$ cat src/rtl/quad_encoder_gen_pkg.sv
// Shared types and constants for the quadrature encoder generator.
// Phase tables are indexed by the position within a detent: entry 0 is the rest state 00.
package quad_encoder_gen_pkg;

    typedef enum logic [1:0] {
        IDLE = 2'd0,
        RUN  = 2'd1,
        DONE = 2'd2
    } qe_state_e;

    localparam logic DIR_RIGHT = 1'b0;
    localparam logic DIR_LEFT  = 1'b1;

    // {a,b} per phase; right has A leading B, left has B leading A.
    localparam logic [3:0][1:0] PHASE_RIGHT = {2'b01, 2'b11, 2'b10, 2'b00};
    localparam logic [3:0][1:0] PHASE_LEFT  = {2'b10, 2'b11, 2'b01, 2'b00};

    function automatic logic [1:0] phase_ab(input logic dir, input logic [1:0] idx);
        return (dir == DIR_LEFT) ? PHASE_LEFT[idx] : PHASE_RIGHT[idx];
    endfunction

endpackage

$ cat src/rtl/quad_encoder_gen_if.sv
// Command and output bundle of the quadrature encoder generator.
// Handshake: a command is taken on a rising clk edge where cmd_valid and cmd_ready are both 1;
// cmd_dir/cmd_steps are sampled on that edge only. cmd_valid while cmd_ready=0 is ignored, not queued.
interface quad_encoder_gen_if #(
    parameter int STEPS_W = 16,
    parameter int POS_W   = 16
);
    logic               cmd_valid;
    logic               cmd_ready;
    logic               cmd_dir;
    logic [STEPS_W-1:0] cmd_steps;
    logic               cmd_abort;
    logic               a;
    logic               b;
    logic               busy;
    logic               done;
    logic [POS_W-1:0]   pos;

    modport master (
        output cmd_valid, cmd_dir, cmd_steps, cmd_abort,
        input  cmd_ready, a, b, busy, done, pos
    );

    modport slave (
        input  cmd_valid, cmd_dir, cmd_steps, cmd_abort,
        output cmd_ready, a, b, busy, done, pos
    );

endinterface

$ cat src/rtl/quad_tick_div.sv
// Step-rate divider: tick is high for one cycle every DIV cycles while clr is low.
// The count restarts from zero whenever clr is asserted, so the first tick lands DIV cycles after clr drops.
module quad_tick_div #(
    parameter int unsigned DIV = 50000
) (
    input  logic clk,
    input  logic rst_n,
    input  logic clr,
    output logic tick
);

    localparam logic [23:0] LAST = 24'(DIV - 1);

    logic [23:0] cnt;

    assign tick = !clr && (cnt == LAST);

    always_ff @(posedge clk or negedge rst_n) begin
        if (!rst_n) begin
            cnt <= '0;
        end else if (clr || tick) begin
            cnt <= '0;
        end else begin
            cnt <= cnt + 24'd1;
        end
    end

endmodule

$ cat src/rtl/quad_encoder_gen.sv
// Quadrature A/B pattern generator: emits cmd_steps detents in the commanded direction,
// paced by quad_tick_div, and tracks a signed detent position.
module quad_encoder_gen
    import quad_encoder_gen_pkg::*;
#(
    parameter int unsigned STEP_DIV = 50000,
    parameter int          STEPS_W  = 16,
    parameter int          POS_W    = 16
) (
    input  logic                 clk,
    input  logic                 rst_n,
    quad_encoder_gen_if.slave    bus,
    output qe_state_e            dbg_state
);

    qe_state_e          state;
    logic [1:0]         phase;
    logic [1:0]         nxt_phase;
    logic               dir_q;
    logic [STEPS_W-1:0] remaining;
    logic               abort_pend;
    logic [1:0]         ab_q;
    logic [POS_W-1:0]   pos_q;
    logic               div_clr;
    logic               tick;

    assign div_clr   = (state != RUN);
    assign nxt_phase = phase + 2'd1;

    quad_tick_div #(.DIV(STEP_DIV)) u_div (
        .clk   (clk),
        .rst_n (rst_n),
        .clr   (div_clr),
        .tick  (tick)
    );

    always_ff @(posedge clk or negedge rst_n) begin
        if (!rst_n) begin
            state      <= IDLE;
            phase      <= 2'd0;
            dir_q      <= DIR_RIGHT;
            remaining  <= '0;
            abort_pend <= 1'b0;
            ab_q       <= 2'b00;
            pos_q      <= '0;
        end else begin
            case (state)
                IDLE: begin
                    phase      <= 2'd0;
                    abort_pend <= 1'b0;
                    ab_q       <= 2'b00;
                    if (bus.cmd_valid) begin
                        dir_q     <= bus.cmd_dir;
                        remaining <= bus.cmd_steps;
                        state     <= (bus.cmd_steps == '0) ? DONE : RUN;
                    end
                end
                RUN: begin
                    if (bus.cmd_abort) begin
                        abort_pend <= 1'b1;
                    end
                    // At a detent boundary an abort or an exhausted count wins over a pending tick.
                    if (phase == 2'd0 && (remaining == '0 || abort_pend || bus.cmd_abort)) begin
                        state <= DONE;
                    end else if (tick) begin
                        phase <= nxt_phase;
                        ab_q  <= phase_ab(dir_q, nxt_phase);
                        if (phase == 2'd3) begin
                            remaining <= remaining - 1'b1;
                            pos_q     <= (dir_q == DIR_LEFT) ? pos_q - 1'b1 : pos_q + 1'b1;
                        end
                    end
                end
                DONE: begin
                    phase <= 2'd0;
                    ab_q  <= 2'b00;
                    state <= IDLE;
                end
                default: begin
                    state <= IDLE;
                end
            endcase
        end
    end

    assign bus.cmd_ready = (state == IDLE);
    assign bus.busy      = (state != IDLE);
    assign bus.done      = (state == DONE);
    assign bus.a         = ab_q[1];
    assign bus.b         = ab_q[0];
    assign bus.pos       = pos_q;
    assign dbg_state     = state;

endmodule

$ cat src/flat_wrapper.sv
// flat-port wrapper written by rule: the top's interface ports become plain ports
module quad_encoder_gen_flat import quad_encoder_gen_pkg::*;
#(
    parameter int unsigned STEP_DIV = 50000,
    parameter int          STEPS_W  = 16,
    parameter int          POS_W    = 16
)
  (clk, rst_n, dbg_state, bus_cmd_valid, bus_cmd_dir, bus_cmd_steps, bus_cmd_abort, bus_cmd_ready, bus_a, bus_b, bus_busy, bus_done, bus_pos);
  quad_encoder_gen_if #(.STEPS_W(STEPS_W), .POS_W(POS_W)) bus_i ();
  input  logic clk;
  input  logic rst_n;
  output qe_state_e dbg_state;
  input wire logic [$bits(bus_i.cmd_valid)-1:0] bus_cmd_valid;
  input wire logic [$bits(bus_i.cmd_dir)-1:0] bus_cmd_dir;
  input wire logic [$bits(bus_i.cmd_steps)-1:0] bus_cmd_steps;
  input wire logic [$bits(bus_i.cmd_abort)-1:0] bus_cmd_abort;
  output wire logic [$bits(bus_i.cmd_ready)-1:0] bus_cmd_ready;
  output wire logic [$bits(bus_i.a)-1:0] bus_a;
  output wire logic [$bits(bus_i.b)-1:0] bus_b;
  output wire logic [$bits(bus_i.busy)-1:0] bus_busy;
  output wire logic [$bits(bus_i.done)-1:0] bus_done;
  output wire logic [$bits(bus_i.pos)-1:0] bus_pos;
  assign bus_i.cmd_valid = bus_cmd_valid;
  assign bus_i.cmd_dir = bus_cmd_dir;
  assign bus_i.cmd_steps = bus_cmd_steps;
  assign bus_i.cmd_abort = bus_cmd_abort;
  assign bus_cmd_ready = bus_i.cmd_ready;
  assign bus_a = bus_i.a;
  assign bus_b = bus_i.b;
  assign bus_busy = bus_i.busy;
  assign bus_done = bus_i.done;
  assign bus_pos = bus_i.pos;
  quad_encoder_gen #(.STEP_DIV(STEP_DIV), .STEPS_W(STEPS_W), .POS_W(POS_W)) u_core (.clk(clk), .rst_n(rst_n), .bus(bus_i), .dbg_state(dbg_state));
endmodule
$ cat config.mk
export PLATFORM = ihp-sg13g2
export DESIGN_NAME = quad_encoder_gen_flat
export DESIGN_NICKNAME = d
export VERILOG_FILES = /design/src/rtl/quad_encoder_gen_pkg.sv /design/src/rtl/quad_encoder_gen_if.sv /design/src/rtl/quad_tick_div.sv /design/src/rtl/quad_encoder_gen.sv /design/src/flat_wrapper.sv
export SDC_FILE = /design/constraint.sdc
export NUM_CORES = 1
export LEC_CHECK = 0
export BUFFER_PORTS_ARGS = -buffer_cell sg13g2_buf_2
export CORE_MARGIN = 20
export CORE_UTILIZATION = 30
export CTS_CLUSTER_SIZE = 6
export DETAILED_ROUTE_END_ITERATION = 7
export GPL_TIMING_DRIVEN = 0
export HOLD_SLACK_MARGIN = 0.1
export PLACE_DENSITY = 0.49
export SLEW_MARGIN = 30
export SYNTH_ARGS = -nofsm -noshare
export SYNTH_HDL_FRONTEND = slang
export SYNTH_SLANG_ARGS = --single-unit
export TNS_END_PERCENT = 50
$ cat constraint.sdc
create_clock -name clk -period 1.1 [get_ports clk]
set_input_delay 0.11 -clock clk [delete_from_list [all_inputs] [get_ports clk]]
set_output_delay 0.11 -clock clk [all_outputs]
set_load 0.02 [all_outputs]
==> summary.md, run 1 <==
| Metric | Value |
|---|---|
| Worst setup EP type | `register` |
| Ys Warns | `1` |
| Tot GR Track Use | `0.05801` |
| Tap Cells | `0` |
| DRC | `0` |
| Max Transition Viols Final | `0` |
| Max-slew headroom | `0.8950` |
| Num ports | `44` |
| Row count | `39` |
| Filler cells | `1,336` |
| Post-Syn Area | `6775 um2` |
| Most frequent cells in the layout | `70 x buf_1, 60 x buf_2, 53 x dfrbpq_1` |
| Number of diodes | `0` |
| Via-to-Cell Ratio | `6.041` |
| Antenna viol nets, final | `0` |
| Max-fanout violation count | `1` |
| Routed length per instance | `26.34 um` |
| Setup WS post-layout | `-317.4 ps` |
| Root Buffer | `buf_8` |
| FF+latch area | `3155 um2` |
| Clk sinks | `64` |
| Pwr/cell area | `952.8 nW/um2` |
| Largest net degree at the start of global routing | `17` |
| DP HPWL | `10.80 mm` |
| Worst vdd ir | `12,730 uV` |
| Synth cell types | `33` |
| Avg Cell Area, Syn | `16.29 um2` |
| MaxCap Viol Count | `0` |
| Die footprint | `36,200 um2` |
| Fraction of layout cells with a size suffix above 1 | `0.2884` |
| Unrepaired setup endpoints after global routing | `yes` |
| Worst Path Required | `1280 ps` |
| Vias in the first global route | `3,525` |
| HP Class | `input pin to async pin` |
| Vias | `3,498` |
| Worst-Margin Slew | `263.2 ps` |
| DR iter-0 viols | `157` |
| Status | `finished, violations left` |
| Main synth FF type | `dfrbpq_1` |
| Highest net fanout along the worst path | `8` |
| Routability Congestion | `0.4983` |
| Initial DRT Pass Iterations | `4` |
| CTS buffer count | `17` |
| Initial antenna violation count | `0` |
| CTS tree | `built` |
| Setup crit start kind | `register` |
| Top Usage Layer GRT | `Metal2` |
| Global route total overflow | `0` |
| Setup Slack @ Placement | `-924.0 ps` |
| Grt Metal4 use | `0` |
| Layout area overhead | `41.67%` |
| GR Util Metal3 | `0.09493` |
| Die Y | `190.3 um` |
| PortBufs | `43` |
| Commonest non-fill, non-tap cell in the layout | `buf_1` |
| Leakage | `853.7 nW` |
| Violated checks | `max-fanout violations, negative setup slack` |
| H-tree levels | `4` |
| Final Cycle Share | `1.289` |
| Cells after synthesis | `416` |
| Clock transition at path regs | `30 ps` |
| Fin crit period | `1417 ps` |
| Initial Utilization | `0.3069` |
| Final setup viols | `61` |
| Number of synthesized register bits | `64` |
| Worst skew pair latency | `300 ps` |
| Metal2 Track Usage GR | `0.1424` |
| Worst reg2reg path depth | `13` |
| Final net count | `587` |
| Critical path arrival | `1600 ps` |
| Kind of critical path | `register to register` |
| Clock skew | `6.606 ps` |
| Seq/Total Area, Yosys | `0.4628` |
| Setup TNS | `-13,530 ps` |
| Syn_nets | `437` |
| Die width | `190.3 um` |
| CTS Buffer Depth | `2` |
| Area of the multi-input gates | `3436 um2` |
| Final Hold Fails | `0` |
| FMAX | `0.7055 GHz` |
| Area of the core | `22,080 um2` |
| First-pass GRT wire length | `23.58 mm` |
| WL final | `15.25 mm` |
-- metrics by stage --
stage               power [mW]  instances  hold slack (ps)  cell area (um2)  utilization
floorplan                4.914        416            205.6             6915            -
global placement         5.354        459            271.0             7305       0.3309
detailed placement       5.439        484            271.8             7486       0.3391
CTS                      9.081        555            278.2             9239       0.4185
global route             9.540        579            295.1             9598       0.4347
finish                   9.146        579            272.7             9598       0.4347
-- Yosys cell counts, types with 5 or more instances --
library cell,count,area share
nor3_1,7,0.0094
nand4_1,13,0.021
a22oi_1,6,0.0096
buf_2,14,0.019
and4_1,11,0.024
nand2_1,34,0.036
inv_1,9,0.0072
and2_1,16,0.021
nand3_1,27,0.036
o21ai_1,24,0.032
xnor2_1,17,0.036
a21oi_1,17,0.023
xor2_1,25,0.054
nand3b_1,6,0.011
nor2_1,48,0.051
mux2_1,5,0.013
dfrbpq_1,64,0.46
nand2b_1,7,0.0094
a21o_1,5,0.0094
nor4_2,5,0.016
nor4_1,13,0.021
buf_1,13,0.014
-- what timing repair did --
item | in CTS | in global routing
hold buffers | 19 | 0
setup buffers | 24 | 27
gates resized for setup | 67 | 28
endpoints found under the hold margin | 20 | 0
pin swaps | 41 | 33
setup endpoints to repair | 65 | 65
-- metal layers --
layer / routed length (um) / vias up
Metal2: 8029 / 1622
Metal1: - / 1819
Metal5: 0 / -
Metal3: 6953 / 57
Metal4: 270 / 0
-- final timing paths --
path | startpoint | to | slack (ps)
max in group asynchronous | rst_n | u_core.bus.pos[12]$_DFFE_PN0P_ | 420
hold / removal | rst_n | u_core.u_div.cnt[12]$_DFF_PN0_ | 270
min in group clk | u_core.bus.pos[15]$_DFFE_PN0P_ | u_core.bus.pos[15]$_DFFE_PN0P_ | 280
setup / recovery | u_core.dbg_state[1]$_DFFE_PN0P_ | u_core.remaining[4]$_DFFE_PN0P_ | -320
hold reg to reg | u_core.bus.pos[15]$_DFFE_PN0P_ | u_core.bus.pos[15]$_DFFE_PN0P_ | 280
setup reg to reg | u_core.dbg_state[1]$_DFFE_PN0P_ | u_core.remaining[4]$_DFFE_PN0P_ | -320
-- critical path, cell delays in order, from the launching register on --
cell and delay (ps):
dfrbpq_2 190, buf_8 80, nor2b_2 50, buf_2 90, buf_8 80, and3_2 140, nand3_1 80, buf_2 100
buf_8 80, buf_16 70, buf_1 70, buf_8 80, nor3_2 80, o21ai_1 80
-- report_power, final --
group / switching (mW) / total [mW] / internal (mW)
logic: 1.09 / 2.12 / 1.03
clock network: 0.888 / 3.21 / 2.33
registers: 0.161 / 3.81 / 3.65
-- layout make-up --
| type | count | area share |
|---|---|---|
| inverters | 9 | 0.005104 |
| flip-flops and latches | 64 | 0.3287 |
| clock buffers | 32 | 0.08941 |
| multi-input cells | 312 | 0.3580 |
| plain buffers | 27 | 0.04707 |
| repair buffers | 135 | 0.1716 |
-- state kept, by name, indices dropped and copies added (netlist names) --
register	count
u_core.remaining	16
u_core.bus.pos	16
u_core.phase	2
u_core.dir_q	1
u_core.u_div.cnt	24
u_core.dbg_state	2
u_core.abort_pend	1
u_core.ab_q	2
-- cells by family (layout without fill, tap and decap cells) --
family,count (synthesis),after routing,share of synthesized area
AOI/OAI and AO/OA,54,54,0.07817
xor gates and xnor gates,42,42,0.08999
buffers and inverters,40,203,0.05571
DFF,64,64,0.4628
muxes,5,5,0.01339
and+or+nand+nor,211,211,0.3000
Power figures use the tool's default switching activity.
==> run 2: changes to the inputs <==
--- a/config.mk
+++ b/config.mk
@@ -6,13 +6,15 @@
 export NUM_CORES = 1
 export LEC_CHECK = 0
 export BUFFER_PORTS_ARGS = -buffer_cell sg13g2_buf_2
+export CELL_PAD_IN_SITES_DETAIL_PLACEMENT = 1
+export CELL_PAD_IN_SITES_GLOBAL_PLACEMENT = 2
 export CORE_MARGIN = 20
-export CORE_UTILIZATION = 30
+export CORE_UTILIZATION = 36
 export CTS_CLUSTER_SIZE = 6
 export DETAILED_ROUTE_END_ITERATION = 7
 export GPL_TIMING_DRIVEN = 0
 export HOLD_SLACK_MARGIN = 0.1
-export PLACE_DENSITY = 0.49
+export PLACE_DENSITY = 0.79
 export SLEW_MARGIN = 30
 export SYNTH_ARGS = -nofsm -noshare
 export SYNTH_HDL_FRONTEND = slang
==> run 2 against run 1 <==
Against the previous run:
- the run still ends with max-fanout violations, negative setup slack unresolved
- utilization up 7.7 points
- clock power down 38%
- sequential share of layout area up 1.3 points
- clock skew down 1.1 ps
- final cell count up 0.35%
- combinational power up 2%
- register-to-register slack worse by 20 ps
- die area down 13%
- maximum frequency down 1.7%
- non-clock buffer count up 2
- critical path depth down 3
==> summary.md, run 2 (synthesis gave the netlist of run 1 again) <==
| Metric | Value |
|---|---|
| Status | `finished, violations left` |
| Violated checks | `max-fanout violations, negative setup slack` |
| Initial antenna violation count | `0` |
| Tap Cells | `0` |
| MaxCap Viol Count | `0` |
| Filler cells | `1,197` |
| Area of the core | `18,100 um2` |
| Layout area overhead | `36.66%` |
| Via-to-Cell Ratio | `6.220` |
| Global route total overflow | `0` |
| Highest net fanout along the worst path | `8` |
| Setup WS post-layout | `-342.3 ps` |
| Design Area, Final | `9259 um2` |
| Final Hold Fails | `0` |
| First-pass GRT wire length | `26.24 mm` |
| Antenna viol nets, final | `0` |
| Max-slew headroom | `0.8964` |
| Routed length per instance | `29.52 um` |
| CTS buffer count | `17` |
| Unrepaired setup endpoints after global routing | `yes` |
| WL final | `17.15 mm` |
| Initial DRT Pass Iterations | `5` |
| Worst setup path end | `u_core.bus.pos[9]$_DFFE_PN0P_` |
| Final net count | `589` |
| Leakage | `569.1 nW` |
| Critical path arrival | `1650 ps` |
| Max-fanout violation count | `1` |
| Worst R2R Start | `u_core.u_div.cnt[4]$_DFF_PN0_` |
| PortBufs | `43` |
| Row count | `35` |
| Reg2reg end | `u_core.bus.pos[9]$_DFFE_PN0P_` |
| Worst skew pair latency | `340 ps` |
| H-tree levels | `4` |
| Clock transition at path regs | `30 ps` |
| Setup crit start kind | `register` |
| Num ports | `44` |
| Vias | `3,614` |
| Die footprint | `31,390 um2` |
| Post-layout util | `0.5116` |
| Tot GR Track Use | `0.07504` |
| Vias in the first global route | `3,733` |
| R2r setup slk | `-340 ps` |
| Die Y | `177.2 um` |
| Initial Utilization | `0.3743` |
| Largest net degree at the start of global routing | `17` |
| Worst vdd ir | `11,140 uV` |
| Crit-path slowest cell | `dfrbpq_1` |
| Pwr/cell area | `861.6 nW/um2` |
| Final setup viols | `61` |
| DRC | `0` |
| DP HPWL | `11.47 mm` |
| Max Transition Viols Final | `0` |
| FMAX | `0.6933 GHz` |
| CP max stage delay | `180 ps` |
| Crit-path most repeated cell | `buf_8` |
| Clock skew | `5.548 ps` |
| Clk sinks | `64` |
| Number of flip-flops under the largest register name | `24` |
| Kind of critical path | `register to register` |
| CTS Buffer Depth | `2` |
| Critical path startpoint | `u_core.u_div.cnt[4]$_DFF_PN0_` |
| Cell chain of the critical path | `buf_8, nor4_2, buf_1, nand4_1, buf_2, nor3_2, buf_8, buf_16, o21ai_1, xnor2_1` |
| CTS tree | `built` |
| Fraction of layout cells with a size suffix above 1 | `0.3133` |
| Fin crit period | `1442 ps` |
| Worst-Margin Slew | `259.8 ps` |
| Worst setup EP type | `register` |
| Largest Register | `u_core.u_div.cnt` |
| Worst reg2reg path depth | `10` |
| Routability Congestion | `0.5051` |
| Worst Path Required | `1310 ps` |
| Post-place instance area | `7486 um2` |
| DR iter-0 viols | `122` |
| Root Buffer | `buf_4` |
| HP Class | `input pin to async pin` |
| Most frequent cells in the layout | `67 x buf_1, 65 x buf_2, 49 x dfrbpq_1` |
| Die width | `177.2 um` |
| Final Cycle Share | `1.311` |
| Number of diodes | `0` |
| Commonest non-fill, non-tap cell in the layout | `buf_1` |
## run 2: final cells by class
| type | count | area [um2] | area share |
|---|---|---|---|
| buffer | 25 | 397.4 | 0.04292 |
| timing repair buffer | 139 | 1687 | 0.1822 |
| clock buffer | 32 | 500.8 | 0.05409 |
| sequential | 64 | 3163 | 0.3416 |
| multi-input combinational | 312 | 3462 | 0.3739 |
| inverter | 9 | 48.99 | 0.005291 |
## run 2: report_power, final
| part | total, mW | switching [mW] | internal (mW) |
|---|---|---|---|
| Sequential | 3.82 | 0.177 | 3.65 |
| Clock | 1.99 | 0.737 | 1.25 |
| Combinational | 2.17 | 1.13 | 1.04 |
| Total | 7.98 | 2.04 | 5.94 |
## run 2: layer usage
layer   global-route usage  part of all wire  vias up  wire (um)
Metal5                   0                 0        -          0
Metal2              0.1960              0.56     1739       9554
Metal3              0.1139              0.42       54       7223
Metal1                   -                 -     1821          -
Metal4                   0             0.022        0        371
## run 2: how the worst min path moves through the flow
stage                                               from                              to  slack [ps]  cells after the start
after floorplan                                    rst_n      u_core.ab_q[0]$_DFFE_PN0P_         210                      0
after global placement    u_core.bus.pos[15]$_DFFE_PN0P_  u_core.bus.pos[15]$_DFFE_PN0P_         270                      1
after detailed placement  u_core.bus.pos[15]$_DFFE_PN0P_  u_core.bus.pos[15]$_DFFE_PN0P_         270                      1
after CTS                                          rst_n  u_core.u_div.cnt[13]$_DFF_PN0_         210                      2
after global routing                               rst_n  u_core.u_div.cnt[13]$_DFF_PN0_         200                      2
final                                              rst_n  u_core.u_div.cnt[13]$_DFF_PN0_         190                      2
## run 2: worst max-delay path, delay by kind of cell (launching register included)
family          cells  cell delay [ps]
buf+inv             5              510
simple gates        3              450
flops               1              180
xor+xnor            1              120
compound gates      1               60
## run 2: through the flow
stage	setup TNS, ps	worst slack (ps)	hold WS [ps]	total power [mW]	std cells
6_report	-14240	-342.3	193.9	7.977	581
5_1_grt	-19080	-427.4	204.2	8.325	581
4_1_cts	-10630	-255.7	205.6	7.970	574
3_3_place_gp	-24540	-511.7	266.8	5.347	459
2_1_floorplan	-3842	-104.7	205.6	4.914	416
3_5_place_dp	-35800	-829.8	269.1	5.470	484
## run 2: what timing repair did
item / CTS / global route
setup buffers: 43 / 10
endpoints found under the hold margin: 20 / 0
hold buffers: 19 / 0
pin swaps: 46 / 26
setup endpoints to repair: 65 / 63
resized for setup: 88 / 18
